File: src/rtl/counter_cmd_gen.sv
// Command stage for the 5-bit up/down counter: synchronises, debounces and
// auto-repeats the push buttons and turns them into single-cycle load/up/down pulses.
//
// state     | meaning
// ----------+------------------------------------------------------------
// ST_IDLE   | no direction active; waiting for an up/down press event
// ST_DELAY  | pulse emitted, counting down to the first auto-repeat
// ST_REPEAT | auto-repeating every REPEAT_RATE cycles while held
module counter_cmd_gen #(
    parameter int WIDTH       = 5,
    parameter int DB_CYCLES   = 4,
    parameter int REPEAT_DLY  = 16,
    parameter int REPEAT_RATE = 4
) (
    input  logic             clk_i,
    input  logic             rst_i,
    input  logic             btn_load_i,
    input  logic             btn_up_i,
    input  logic             btn_down_i,
    input  logic [WIDTH-1:0] sw_i,
    input  logic             high_i,
    input  logic             low_i,
    output logic             load_o,
    output logic             up_o,
    output logic             down_o,
    output logic [WIDTH-1:0] in_o
);

    localparam int CW   = (DB_CYCLES > 1) ? $clog2(DB_CYCLES) : 1;
    localparam int TMAX = (REPEAT_DLY > REPEAT_RATE) ? REPEAT_DLY : REPEAT_RATE;
    localparam int TW   = $clog2(TMAX);

    localparam int B_LD = 0;
    localparam int B_UP = 1;
    localparam int B_DN = 2;

    typedef enum logic [1:0] {
        ST_IDLE,
        ST_DELAY,
        ST_REPEAT
    } state_t;

    typedef enum logic {
        DIR_UP,
        DIR_DN
    } dir_t;

    state_t              state_q;
    dir_t                dir_q;
    logic [TW-1:0]       timer_q;

    logic [2:0]          btn;
    logic [2:0]          s1_q;
    logic [2:0]          s2_q;
    logic [2:0]          db_q;
    logic [2:0]          db_d;
    logic [2:0]          db_prev_q;
    logic [2:0][CW-1:0]  cnt_q;
    logic [2:0][CW-1:0]  cnt_d;
    logic [2:0]          press;
    logic                held_dir;

    assign btn      = {btn_down_i, btn_up_i, btn_load_i};
    assign press    = db_q & ~db_prev_q;
    assign held_dir = (dir_q == DIR_DN) ? db_q[B_DN] : db_q[B_UP];

    // The counter runs only while the synced level disagrees with the debounced one.
    always_comb begin
        for (int i = 0; i < 3; i++) begin
            db_d[i]  = db_q[i];
            cnt_d[i] = '0;
            if (s2_q[i] != db_q[i]) begin
                if (cnt_q[i] == CW'(DB_CYCLES - 1)) begin
                    db_d[i] = s2_q[i];
                end else begin
                    cnt_d[i] = cnt_q[i] + CW'(1);
                end
            end
        end
    end

    always_ff @(posedge clk_i) begin
        if (rst_i) begin
            s1_q      <= '0;
            s2_q      <= '0;
            db_q      <= '0;
            db_prev_q <= '0;
            cnt_q     <= '0;
            state_q   <= ST_IDLE;
            dir_q     <= DIR_UP;
            timer_q   <= '0;
            load_o    <= 1'b0;
            up_o      <= 1'b0;
            down_o    <= 1'b0;
            in_o      <= '0;
        end else begin
            s1_q      <= btn;
            s2_q      <= s1_q;
            db_q      <= db_d;
            db_prev_q <= db_q;
            cnt_q     <= cnt_d;
            load_o    <= 1'b0;
            up_o      <= 1'b0;
            down_o    <= 1'b0;

            if (press[B_LD]) begin
                load_o  <= 1'b1;
                in_o    <= sw_i;
                state_q <= ST_IDLE;
                timer_q <= '0;
            end else begin
                case (state_q)
                    ST_IDLE: begin
                        if (press[B_DN]) begin
                            dir_q   <= DIR_DN;
                            down_o  <= ~low_i;
                            state_q <= ST_DELAY;
                            timer_q <= TW'(REPEAT_DLY - 1);
                        end else if (press[B_UP]) begin
                            dir_q   <= DIR_UP;
                            up_o    <= ~high_i;
                            state_q <= ST_DELAY;
                            timer_q <= TW'(REPEAT_DLY - 1);
                        end
                    end
                    ST_DELAY, ST_REPEAT: begin
                        if (!held_dir) begin
                            state_q <= ST_IDLE;
                        end else if (timer_q == '0) begin
                            // Flags gate the pulse only; the repeat cadence is unaffected.
                            up_o    <= (dir_q == DIR_UP) & ~high_i;
                            down_o  <= (dir_q == DIR_DN) & ~low_i;
                            state_q <= ST_REPEAT;
                            timer_q <= TW'(REPEAT_RATE - 1);
                        end else begin
                            timer_q <= timer_q - TW'(1);
                        end
                    end
                    default: begin
                        state_q <= ST_IDLE;
                    end
                endcase
            end
        end
    end

endmodule
File: config.mk
export PLATFORM = ihp-sg13g2
export DESIGN_NAME = counter_cmd_gen
export DESIGN_NICKNAME = d
export VERILOG_FILES = /design/src/rtl/counter_cmd_gen.sv
export SDC_FILE = /design/constraint.sdc
export NUM_CORES = 1
export LEC_CHECK = 0
export ABC_AREA = 1
export BUFFER_PORTS_ARGS = -buffer_cell sg13g2_buf_2
export CAP_MARGIN = 20
export CORE_MARGIN = 20
export CORE_UTILIZATION = 56
export CTS_CLUSTER_DIAMETER = 200
export DETAILED_ROUTE_END_ITERATION = 10
export PLACE_DENSITY = 0.83
export SLEW_MARGIN = 25
export SYNTH_ARGS = -nofsm -noshare
export SYNTH_HDL_FRONTEND = slang
export SYNTH_SLANG_ARGS = --single-unit
File: constraint.sdc
create_clock -name clk_i -period 1 [get_ports clk_i]
set_input_delay 0.05 -clock clk_i [delete_from_list [all_inputs] [get_ports clk_i]]
set_output_delay 0.05 -clock clk_i [all_outputs]
set_load 0.005 [all_outputs]
Word-level counts from Yosys, hierarchy flattened
Cells that the tools add are included.
Cells by class
  add/subtract/negate cells: 4
  equality and inequality tests: 11
  mux-type cells: 23
  bitwise logic cells: 11
  reduce and logical (&&, ||, !) cells: 15
Operator list (number)
  2-to-1 mux 4 bit: 4
  2-to-1 mux 1 bit: 11
  OR reduction 3 bit: 3
  equality test 2 bit, second input constant: 4
  2-to-1 mux 2 bit: 4
  one-hot mux 4 bit (2 select lines): 1
  AND reduction 2 bit: 4
  NOT 1 bit: 7
  adder 2 x 1 -> 2 bit, second input constant: 3
  inequality test 3 bit, second input constant: 2
  AND reduction 3 bit: 2
  zero test 4 bit: 1
  one-hot mux 1 bit (2 select lines): 2
  one-hot mux 2 bit (2 select lines): 1
  nonzero test 2 bit: 2
  OR reduction 2 bit: 2
  subtractor 4 x 1 -> 4 bit, second input constant: 1
  AND 3 bit: 1
  inequality test 1 bit: 3
  NOT 3 bit: 1
  AND 1 bit: 2
  equality test 2 x 1 -> 1 bit, second input constant: 1
  zero test 2 bit: 1
  inequality test 2 bit, second input constant: 1
Word-level totals
  register bits after elaboration: 33
  output and inout port bits: 8

Longest topological paths before layout
Gate-level depths: netlist of run 1.
  depth in word-level cells: 5
  mapped depth: 8

Least setup slack after synthesis of run 1
OpenSTA, ideal clock, no wires.
  path kind: reg-to-reg
  start: reg state_q[1]
  end: reg state_q[1]
  data arrival time: 0.701 ns
  data required time: 0.882 ns
  setup slack: 0.181 ns
  stages on the path, launching flop included: 7
  path through: dfrbpq_1 > xor2_1 > nand2_2 > nor2_1 > nor2b_1 > nor2_2 > nor2b_1
On the way
  cells in the longest elaborated chain, start to end: 4
  elaborated cells between the ends (all ways): 8
  classes of those cells: 4 x eq/ne; 1 x mux; 3 x reduce/logical
Ends and longest elaborated chain
  start, declared: RTL line 48  | state_t state_q;
  start signal, assigned: RTL line 89  | state_q <= ST_IDLE;
  start signal, assigned: RTL line 109  | state_q <= ST_IDLE;
  start signal, assigned: RTL line 117  | state_q <= ST_DELAY;
  equality test 2 x 1 -> 1 bit / equality test 2 bit (equally long branches): RTL line 112  | case (state_q)
  OR reduction 2 bit: RTL line 112
  inequality test 3 bit (no line)
  AND reduction 2 bit (no line)
Parallel ways exist; a longest one is shown, timed or not.
A chain may end at the register's enable or synchronous reset.

Final worst setup path of run 1
Ends and elaborated chain as after synthesis.

==> impl_metrics.py, run 1 <==
metrics = {
    "floorplan": {
        "taps": 0,
        "ios": 20,
        "initial_core_util": 0.603,
        "core_um2": 4410,
        "num_rows": 17,
        "die-area_um2": 11900,
        "die_w_um": 109,
        "chipHeight_um": 109,
    },
    "detailed_routing": {
        "drtAntennaViolNets": 0,
        "vias": 1158,
        "dr.pass1.iters": 4,
        "route.detailed.drc": 0,
        "vias_per_cell": 4.80,
        "routedWlPerCell_um": 17.0,
        "dr.first_iter.drc_count": 87,
        "routed_wl_mm": 4.10,
    },
    "synthesis": {
        "dominantRegCellSynth": "dfrbpq_1",
        "syn_avg_cell_area_um2": 16.6,
        "synth_compound_area_frac": 0.0758,
        "yosysWarnings": 1,
        "ys_ff_latch": 33,
        "seq_area_frac_synth": 0.608,
        "synthMostInstantiatedCell": "dfrbpq_1",
        "synth-simple-area-share": 0.230,
        "synth_xor_area_frac": 0.0328,
        "synth_common_cells": "dfrbpq_1, nor2_1, nand2_1, inv_1, a21oi_1",
        "synth.distinct_cells": 18,
        "yosysTopAreaCell": "dfrbpq_1",
        "synth_top_cell_area_share": 0.608,
        "synth.area.mux_share": 0,
        "synthCells": 160,
        "netlist_area_um2": 2660,
        "synth_area_leaders": "dfrbpq_1, nor2_1, nand2_1",
        "synth_comb_area_leader": "simple AND/OR/NAND/NOR gates",
    },
    "clocking": {
        "clock-sinks": 33,
        "htreeDepth": 3,
        "cts_max_path_buffers": 2,
        "clkLatencyLatePin_ps": 230,
        "cts_tree": "done",
        "cts-root-buf": "buf_2",
        "cts_buffers": 9,
        "clk_pin_slew_ps": 50,
    },
    "global_route": {
        "grt_first_pass_wirelength_mm": 6.86,
        "antenna_found_initial": 0,
        "grt_max_degree": 9,
        "grt_use_total": 0.0509,
        "grt_overflow": 0,
        "grt_pass1_vias": 1168,
    },
    "sta": {
        "min_period_ps": 927,
        "relSlewSlack": 0.923,
        "drv_fanout": 0,
        "period_share": 0.927,
        "setup_viol": 0,
        "maxSlewViolCount": 0,
        "fmax_mhz": 1080,
        "tightestPinTransition_ps": 193,
        "hold_viol": 0,
        "rsz0062_at_grt": "no",
        "finClkSkew_ps": 11.3,
        "tns_ps": 0,
    },
    "critical_path": {
        "end_kind": "flop",
        "worst_ep_arrival_time_ps": 1030,
        "rr_worst_depth": 4,
        "r2r_start": "state_q[1]",
        "cp-start-kind": "flop",
        "r2r_setup_slack_ps": 70,
        "critPathKind": "reg -> reg",
        "required_ps": 1100,
        "timing.rr.end": "state_q[1]",
        "critPathMaxFanout": 6,
    },
    "outcome": {
        "outcome": "completed",
    },
    "hold_path": {
        "hp-class": "in -> reg",
        "hold_end": "in_o[0]",
        "min_path_cells": 3,
        "hp-start": "sw_i[0]",
    },
    "final_layout": {
        "nets": 248,
        "drive_gt1_frac": 0.158,
        "antenna_cells": 0,
        "final_util": 0.772,
        "regArea_um2": 1620,
        "multiInputGateArea_um2": 904,
        "fillers": 195,
        "area_growth_pct": 28.1,
    },
    "power": {
        "p_per_area_nw_per_um2": 708,
        "ir_drop_mv": 6.10,
        "p_leak_nw": 81.3,
        "p_total_mw": 2.41,
    },
    "run": {
        "maxCapViolCount": 0,
    },
    "placed_design": {
        "io_buffers": 19,
        "dp_hpwl_mm": 3.01,
        "gp_congestion": 0.539,
    },
}
-- timing repair --
action	in CTS	in global routing
resized for setup	0	2
hold endpoints to repair	11	0
setup buffers	0	1
hold buffers	13	0
setup endpoints to repair	0	7
-- worst max-delay path: stages, from the launching register on --
cell	delay (ps)
dfrbpq_1	260
xor2_1	200
nand2_2	140
a21oi_1	90
nor2b_1	110
-- power by group --
group | total (mW) | internal [mW] | switching (mW)
combinational | 0.113 | 0.0613 | 0.0514
clock | 0.497 | 0.198 | 0.299
sequential | 1.80 | 1.79 | 0.00763
-- through the flow --
stage	hold slack (ps)	std cells	instance area, µm²	setup slack (ps)
after floorplan	125	192	2890	181
after global placement	204	211	3060	142
after detailed placement	205	211	3060	59.8
after CTS	9.15	240	3390	35.6
after global routing	7.68	241	3400	4.18
final	21.3	241	3400	73.1
-- flip-flops by register name (all words and copies together) (netlist names) --
name / cells
up_o: 1
down_o: 1
state_q: 2
cnt_q: 6
timer_q: 4
dir_q: 1
s2_q: 3
s1_q: 3
in_o: 5
db_q: 3
load_o: 1
db_prev_q: 3
-- layer usage --
layer   vias to the layer above  track usage  wire length (µm)
Metal5                        -            0                 0
Metal4                        0            0                28
Metal3                        8       0.0675              1520
Metal2                      499        0.147              2550
Metal1                      651            -                 -
-- worst max path at each step --
stage,start,to,slack [ps],cells after the start
4_1_cts,state_q[1],state_q[1],40,4
2_1_floorplan,state_q[1],state_q[1],180,6
3_5_place_dp,state_q[1],state_q[1],60,4
5_1_grt,state_q[1],state_q[1],4,4
6_report,state_q[1],state_q[1],70,4
3_3_place_gp,state_q[1],timer_q[1],140,5
-- layout make-up --
class,count,share of cell area
clock buffers,9,0.0240
clock inverters,7,0.0112
inverters,21,0.0346
multi-input cells,103,0.265
flip-flops and latches,33,0.475
tie cells,33,0.0704
repair buffers,35,0.119
-- cell families after synthesis --
logic type,after synthesis
AOI/OAI and AO/OA,22
xor gates and xnor gates,6
buffers and inverters,23
DFF,33
other,1
and+or+nand+nor,75
-- placed cells by master, fill, tap and decap left out, types with 9 or more instances in the layout --
cell / count
buf_2: 28
dlygate4sd3_1: 13
nor2_1: 24
nand2_1: 21
a21oi_1: 12
inv_1: 26
o21ai_1: 9
nor2b_1: 10
nand3_1: 10
tiehi: 33
dfrbpq_1: 33
Note: power is estimated with default switching activity, not from simulation.
==> inputs of run 2 (changes only) <==
- GPL_TIMING_DRIVEN: unset -> 0
==> run 2 against run 1 <==
Utilization increased by 0.25 points. Combinational power rose by 5%. Global-route usage is 0.20 points higher. Critical path depth unchanged. Critical endpoint unchanged.
==> impl_metrics.py, run 2 (same netlist as run 1, synthesis figures left out) <==
metrics = {
    "final_layout": {
        "nets": 250,
        "largest_register_ffs": 6,
        "finalNonFillerCells": 243,
        "drive_gt1_frac": 0.160,
        "regMostFlops": "cnt_q",
        "top_regs": "cnt_q: 6 flops, in_o: 5 flops, timer_q: 4 flops",
        "mostFrequentLayoutCells": "dfrbpq_1, tiehi, buf_2, inv_1, nor2_1",
        "final_util": 0.774,
        "antenna_cells": 0,
        "fillers": 166,
        "area_growth_pct": 28.5,
    },
    "sta": {
        "fmax_mhz": 1050,
        "relSlewSlack": 0.928,
        "hold_viol": 0,
        "drv_fanout": 0,
        "tightestPinTransition_ps": 181,
        "finClkSkew_ps": 8.86,
        "min_period_ps": 953,
        "whs_ps": 26.8,
        "maxSlewViolCount": 0,
        "period_share": 0.953,
        "setup_viol": 0,
    },
    "power": {
        "p_per_area_nw_per_um2": 714,
        "ir_drop_mv": 3.11,
        "p_total_mw": 2.44,
        "p_leak_nw": 85.8,
    },
    "detailed_routing": {
        "dr_wl_metal4_um": 91,
        "wl_metal3_mm": 1.67,
        "vias": 1204,
        "dr.pass1.iters": 4,
        "routedWlPerCell_um": 18.2,
        "route.detailed.drc": 0,
        "drtAntennaViolNets": 0,
        "drt-metal2-wl_mm": 2.66,
        "vias_per_cell": 4.95,
        "dr.first_iter.drc_count": 42,
        "routed_wl_mm": 4.42,
    },
    "critical_path": {
        "critPathKind": "reg -> reg",
        "max_stage_delay_ps": 260,
        "crit_buf_inv": 0,
        "critPathTopFamily": "flip-flops",
        "cp-start-kind": "flop",
        "r2r_setup_slack_ps": 50,
        "crit_chain": "xor2_1, nand2_2, a21oi_1, nor2b_1",
        "critPathSlowestCell": "dfrbpq_1",
        "end_kind": "flop",
        "worst_ep_arrival_time_ps": 1070,
        "critPathMaxFanout": 6,
        "required_ps": 1120,
    },
    "run": {
        "maxCapViolCount": 0,
    },
    "floorplan": {
        "die_w_um": 109,
        "initial_core_util": 0.603,
        "core_um2": 4410,
        "ios": 20,
        "taps": 0,
        "chipHeight_um": 109,
        "num_rows": 17,
        "die-area_um2": 11900,
    },
    "global_route": {
        "grt_overflow": 0,
        "grt_use_total": 0.0529,
        "grt_pass1_vias": 1162,
        "antenna_found_initial": 0,
        "grt_first_pass_wirelength_mm": 6.86,
        "grt_max_degree": 9,
    },
    "clocking": {
        "htreeDepth": 3,
        "clock-sinks": 33,
        "cts_max_path_buffers": 2,
        "cts-root-buf": "buf_2",
        "cts_buffers": 9,
        "clkLatencyLatePin_ps": 240,
        "cts_tree": "done",
        "clk_pin_slew_ps": 60,
    },
    "hold_path": {
        "hp-class": "in -> reg",
    },
    "placed_design": {
        "io_buffers": 19,
        "dp_hpwl_mm": 3.12,
        "gp_congestion": 0.538,
        "place_inst": 213,
    },
    "outcome": {
        "outcome": "completed",
    },
}
==> run 2: power breakdown <==
part | internal [mW] | switching [mW]
logic | 0.0631 | 0.0557
registers | 1.79 | 0.00739
clock network | 0.198 | 0.320
total | 2.05 | 0.383
==> run 2: through the flow <==
step,instance area (µm²),setup TNS [ps],setup WS (ps)
2_1_floorplan,2890,0,181
3_3_place_gp,3060,0,102
3_5_place_dp,3080,0,36.0
4_1_cts,3360,0,18.2
5_1_grt,3410,-30.1,-30.1
6_report,3410,0,47.5
==> run 2: timing repair <==
action,in CTS,in global routing
hold buffers,10,2
setup endpoints to repair,0,11
setup buffers,0,2
gates resized for setup,0,2
endpoints found under the hold margin,10,2
==> run 2: layout make-up <==
type | instances | area (µm²) | share of cell area
clock inverters | 7 | 38.1 | 0.0112
plain buffers | 2 | 18.1 | 0.00531
repair buffers | 35 | 405 | 0.118
inverters | 21 | 116 | 0.0340
clock buffers | 9 | 81.6 | 0.0239
flip-flops and latches | 33 | 1620 | 0.473
tie cells | 33 | 240 | 0.0701
multi-input cells | 103 | 900 | 0.264
==> run 2: worst register-to-register path, stage delays in order, from the launching register on <==
cell and delay (ps):
dfrbpq_1 260, xor2_1 200, nand2_2 150, a21oi_1 110, nor2b_1 120
==> run 2: path summary, 6_finish.rpt <==
kind | start | end | depth (start not counted)
max reg2reg | state_q[1] | state_q[1] | 4
min reg2reg | s1_q[2] | s2_q[2] | 1
min | rst_i | db_prev_q[0] | 3
max | state_q[1] | state_q[1] | 4
==> run 2: routing by layer <==
layer,vias up,global-route usage,part of all wire
Metal4,2,0.00121,0.021
Metal3,26,0.0738,0.38
Metal1,655,-,-
Metal2,521,0.146,0.60
Metal5,-,0,0.0023
==> inputs of run 3 (changes only) <==
- clock period: 1 -> 1.03 ns (I/O delays scaled with it)
==> run 3 against run 2 <==
Global-route usage is 0.077 points lower. Hold slack improved by 1.4 ps. Clock power shrank 3%. Via count is essentially flat. Cell count unchanged. Utilization down 0.12 points. First-iteration DRC count grew 29%. Sequential share of layout area up 0.076 points. Flip-flop and latch count unchanged. Cell area shrank 0.16%. Critical endpoint unchanged.
==> impl_metrics.py, run 3 (same netlist as run 1, synthesis figures left out) <==
metrics = {
    "final_layout": {
        "largest_register_ffs": 6,
        "final_util": 0.773,
        "multiInputGateArea_um2": 900,
        "drive_gt1_frac": 0.160,
        "regMostFlops": "cnt_q",
        "antenna_cells": 0,
        "fillers": 168,
        "nets": 250,
        "mostFrequentLayoutCells": "dfrbpq_1, tiehi, buf_2, inv_1, nor2_1",
        "regArea_um2": 1620,
        "area_growth_pct": 28.3,
        "top_regs": "cnt_q: 6 flops, in_o: 5 flops, timer_q: 4 flops",
    },
    "floorplan": {
        "die_w_um": 109,
        "chipHeight_um": 109,
        "taps": 0,
        "core_um2": 4410,
        "ios": 20,
        "initial_core_util": 0.603,
        "die-area_um2": 11900,
        "num_rows": 17,
    },
    "sta": {
        "drv_fanout": 0,
        "fmax_mhz": 1060,
        "tns_ps": 0,
        "hold_viol": 0,
        "min_period_ps": 944,
        "period_share": 0.917,
        "relSlewSlack": 0.928,
        "tightestPinTransition_ps": 180,
        "setup_viol": 0,
        "finClkSkew_ps": 8.65,
        "maxSlewViolCount": 0,
    },
    "power": {
        "p_leak_nw": 85.6,
        "p_per_area_nw_per_um2": 694,
        "ir_drop_mv": 3.02,
    },
    "placed_design": {
        "dp_hpwl_mm": 3.12,
        "gp_congestion": 0.538,
        "io_buffers": 19,
    },
    "clocking": {
        "clkLatencyLatePin_ps": 240,
        "cts_tree": "done",
        "clk_pin_slew_ps": 60,
        "cts_buffers": 9,
        "cts_max_path_buffers": 2,
        "clock-sinks": 33,
        "cts-root-buf": "buf_2",
        "htreeDepth": 3,
    },
    "critical_path": {
        "required_ps": 1150,
        "critPathMaxFanout": 6,
        "worst_ep_arrival_time_ps": 1060,
        "critPathKind": "reg -> reg",
        "cp-start-kind": "flop",
        "r2r_setup_slack_ps": 90,
        "end_kind": "flop",
    },
    "global_route": {
        "grt_pass1_vias": 1161,
        "grt_first_pass_wirelength_mm": 6.80,
        "grt_max_degree": 9,
        "grt_use_total": 0.0521,
        "antenna_found_initial": 0,
        "grt_overflow": 0,
    },
    "detailed_routing": {
        "routed_wl_mm": 4.34,
        "vias": 1203,
        "dr.first_iter.drc_count": 54,
        "route.detailed.drc": 0,
        "vias_per_cell": 4.95,
        "routedWlPerCell_um": 17.8,
        "dr.pass1.iters": 4,
        "drtAntennaViolNets": 0,
    },
    "hold_path": {
        "hp-class": "in -> reg",
    },
    "run": {
        "maxCapViolCount": 0,
    },
    "outcome": {
        "outcome": "completed",
    },
}
## run 3: stage by stage
| step | setup slack (ps) | instance area (µm²) | power [mW] | hold slack [ps] | std cells |
|---|---|---|---|---|---|
| 2_1_floorplan | 211 | 2890 | 1.83 | 126 | 192 |
| 3_3_place_gp | 132 | 3060 | 1.85 | 204 | 211 |
| 3_5_place_dp | 66.0 | 3080 | 1.85 | 206 | 213 |
| 4_1_cts | 48.2 | 3340 | 2.36 | 0.867 | 238 |
| 5_1_grt | -0.0759 | 3410 | 2.43 | 6.81 | 243 |
| 6_report | 86.0 | 3410 | 2.36 | 28.3 | 243 |
## run 3: per-layer routing
metal	GRT usage	wire length, µm	up-vias
Metal5	0	16	-
Metal1	-	-	655
Metal2	0.143	2550	522
Metal4	0.00121	103	3
Metal3	0.0738	1660	23
## run 3: cell type report
cell class | count | area share
Buffer | 2 | 0.00532
Clock buffer | 9 | 0.0239
Clock inverter | 7 | 0.0112
Inverter | 21 | 0.0341
Multi-Input combinational cell | 103 | 0.264
Sequential cell | 33 | 0.474
Tie cell | 33 | 0.0703
Timing Repair Buffer | 35 | 0.117
## run 3: path summary, 6_finish.rpt
check / to / start / cells after the start
min reg2reg: s2_q[2] / s1_q[2] / 1
max: state_q[1] / state_q[1] / 4
min: db_prev_q[0] / rst_i / 3
max reg2reg: state_q[1] / state_q[1] / 4
## run 3: worst max-delay path: stages (launching register included)
cell and delay, ps:
dfrbpq_1 260, xor2_1 200, nand2_2 140, a21oi_1 110, nor2b_1 120
## run 3: where the power goes
group | internal (mW) | switching (mW) | total (mW)
Clock | 0.192 | 0.312 | 0.504
Sequential | 1.74 | 0.00715 | 1.75
Combinational | 0.0605 | 0.0532 | 0.114
Total | 1.99 | 0.372 | 2.36
## run 3: repair_timing
item                                    in CTS  in global routing
resized for setup                            0                  1
setup buffers                                0                  2
endpoints found under the hold margin        9                  3
endpoints found under the setup margin       0                  4
hold buffers                                 9                  3
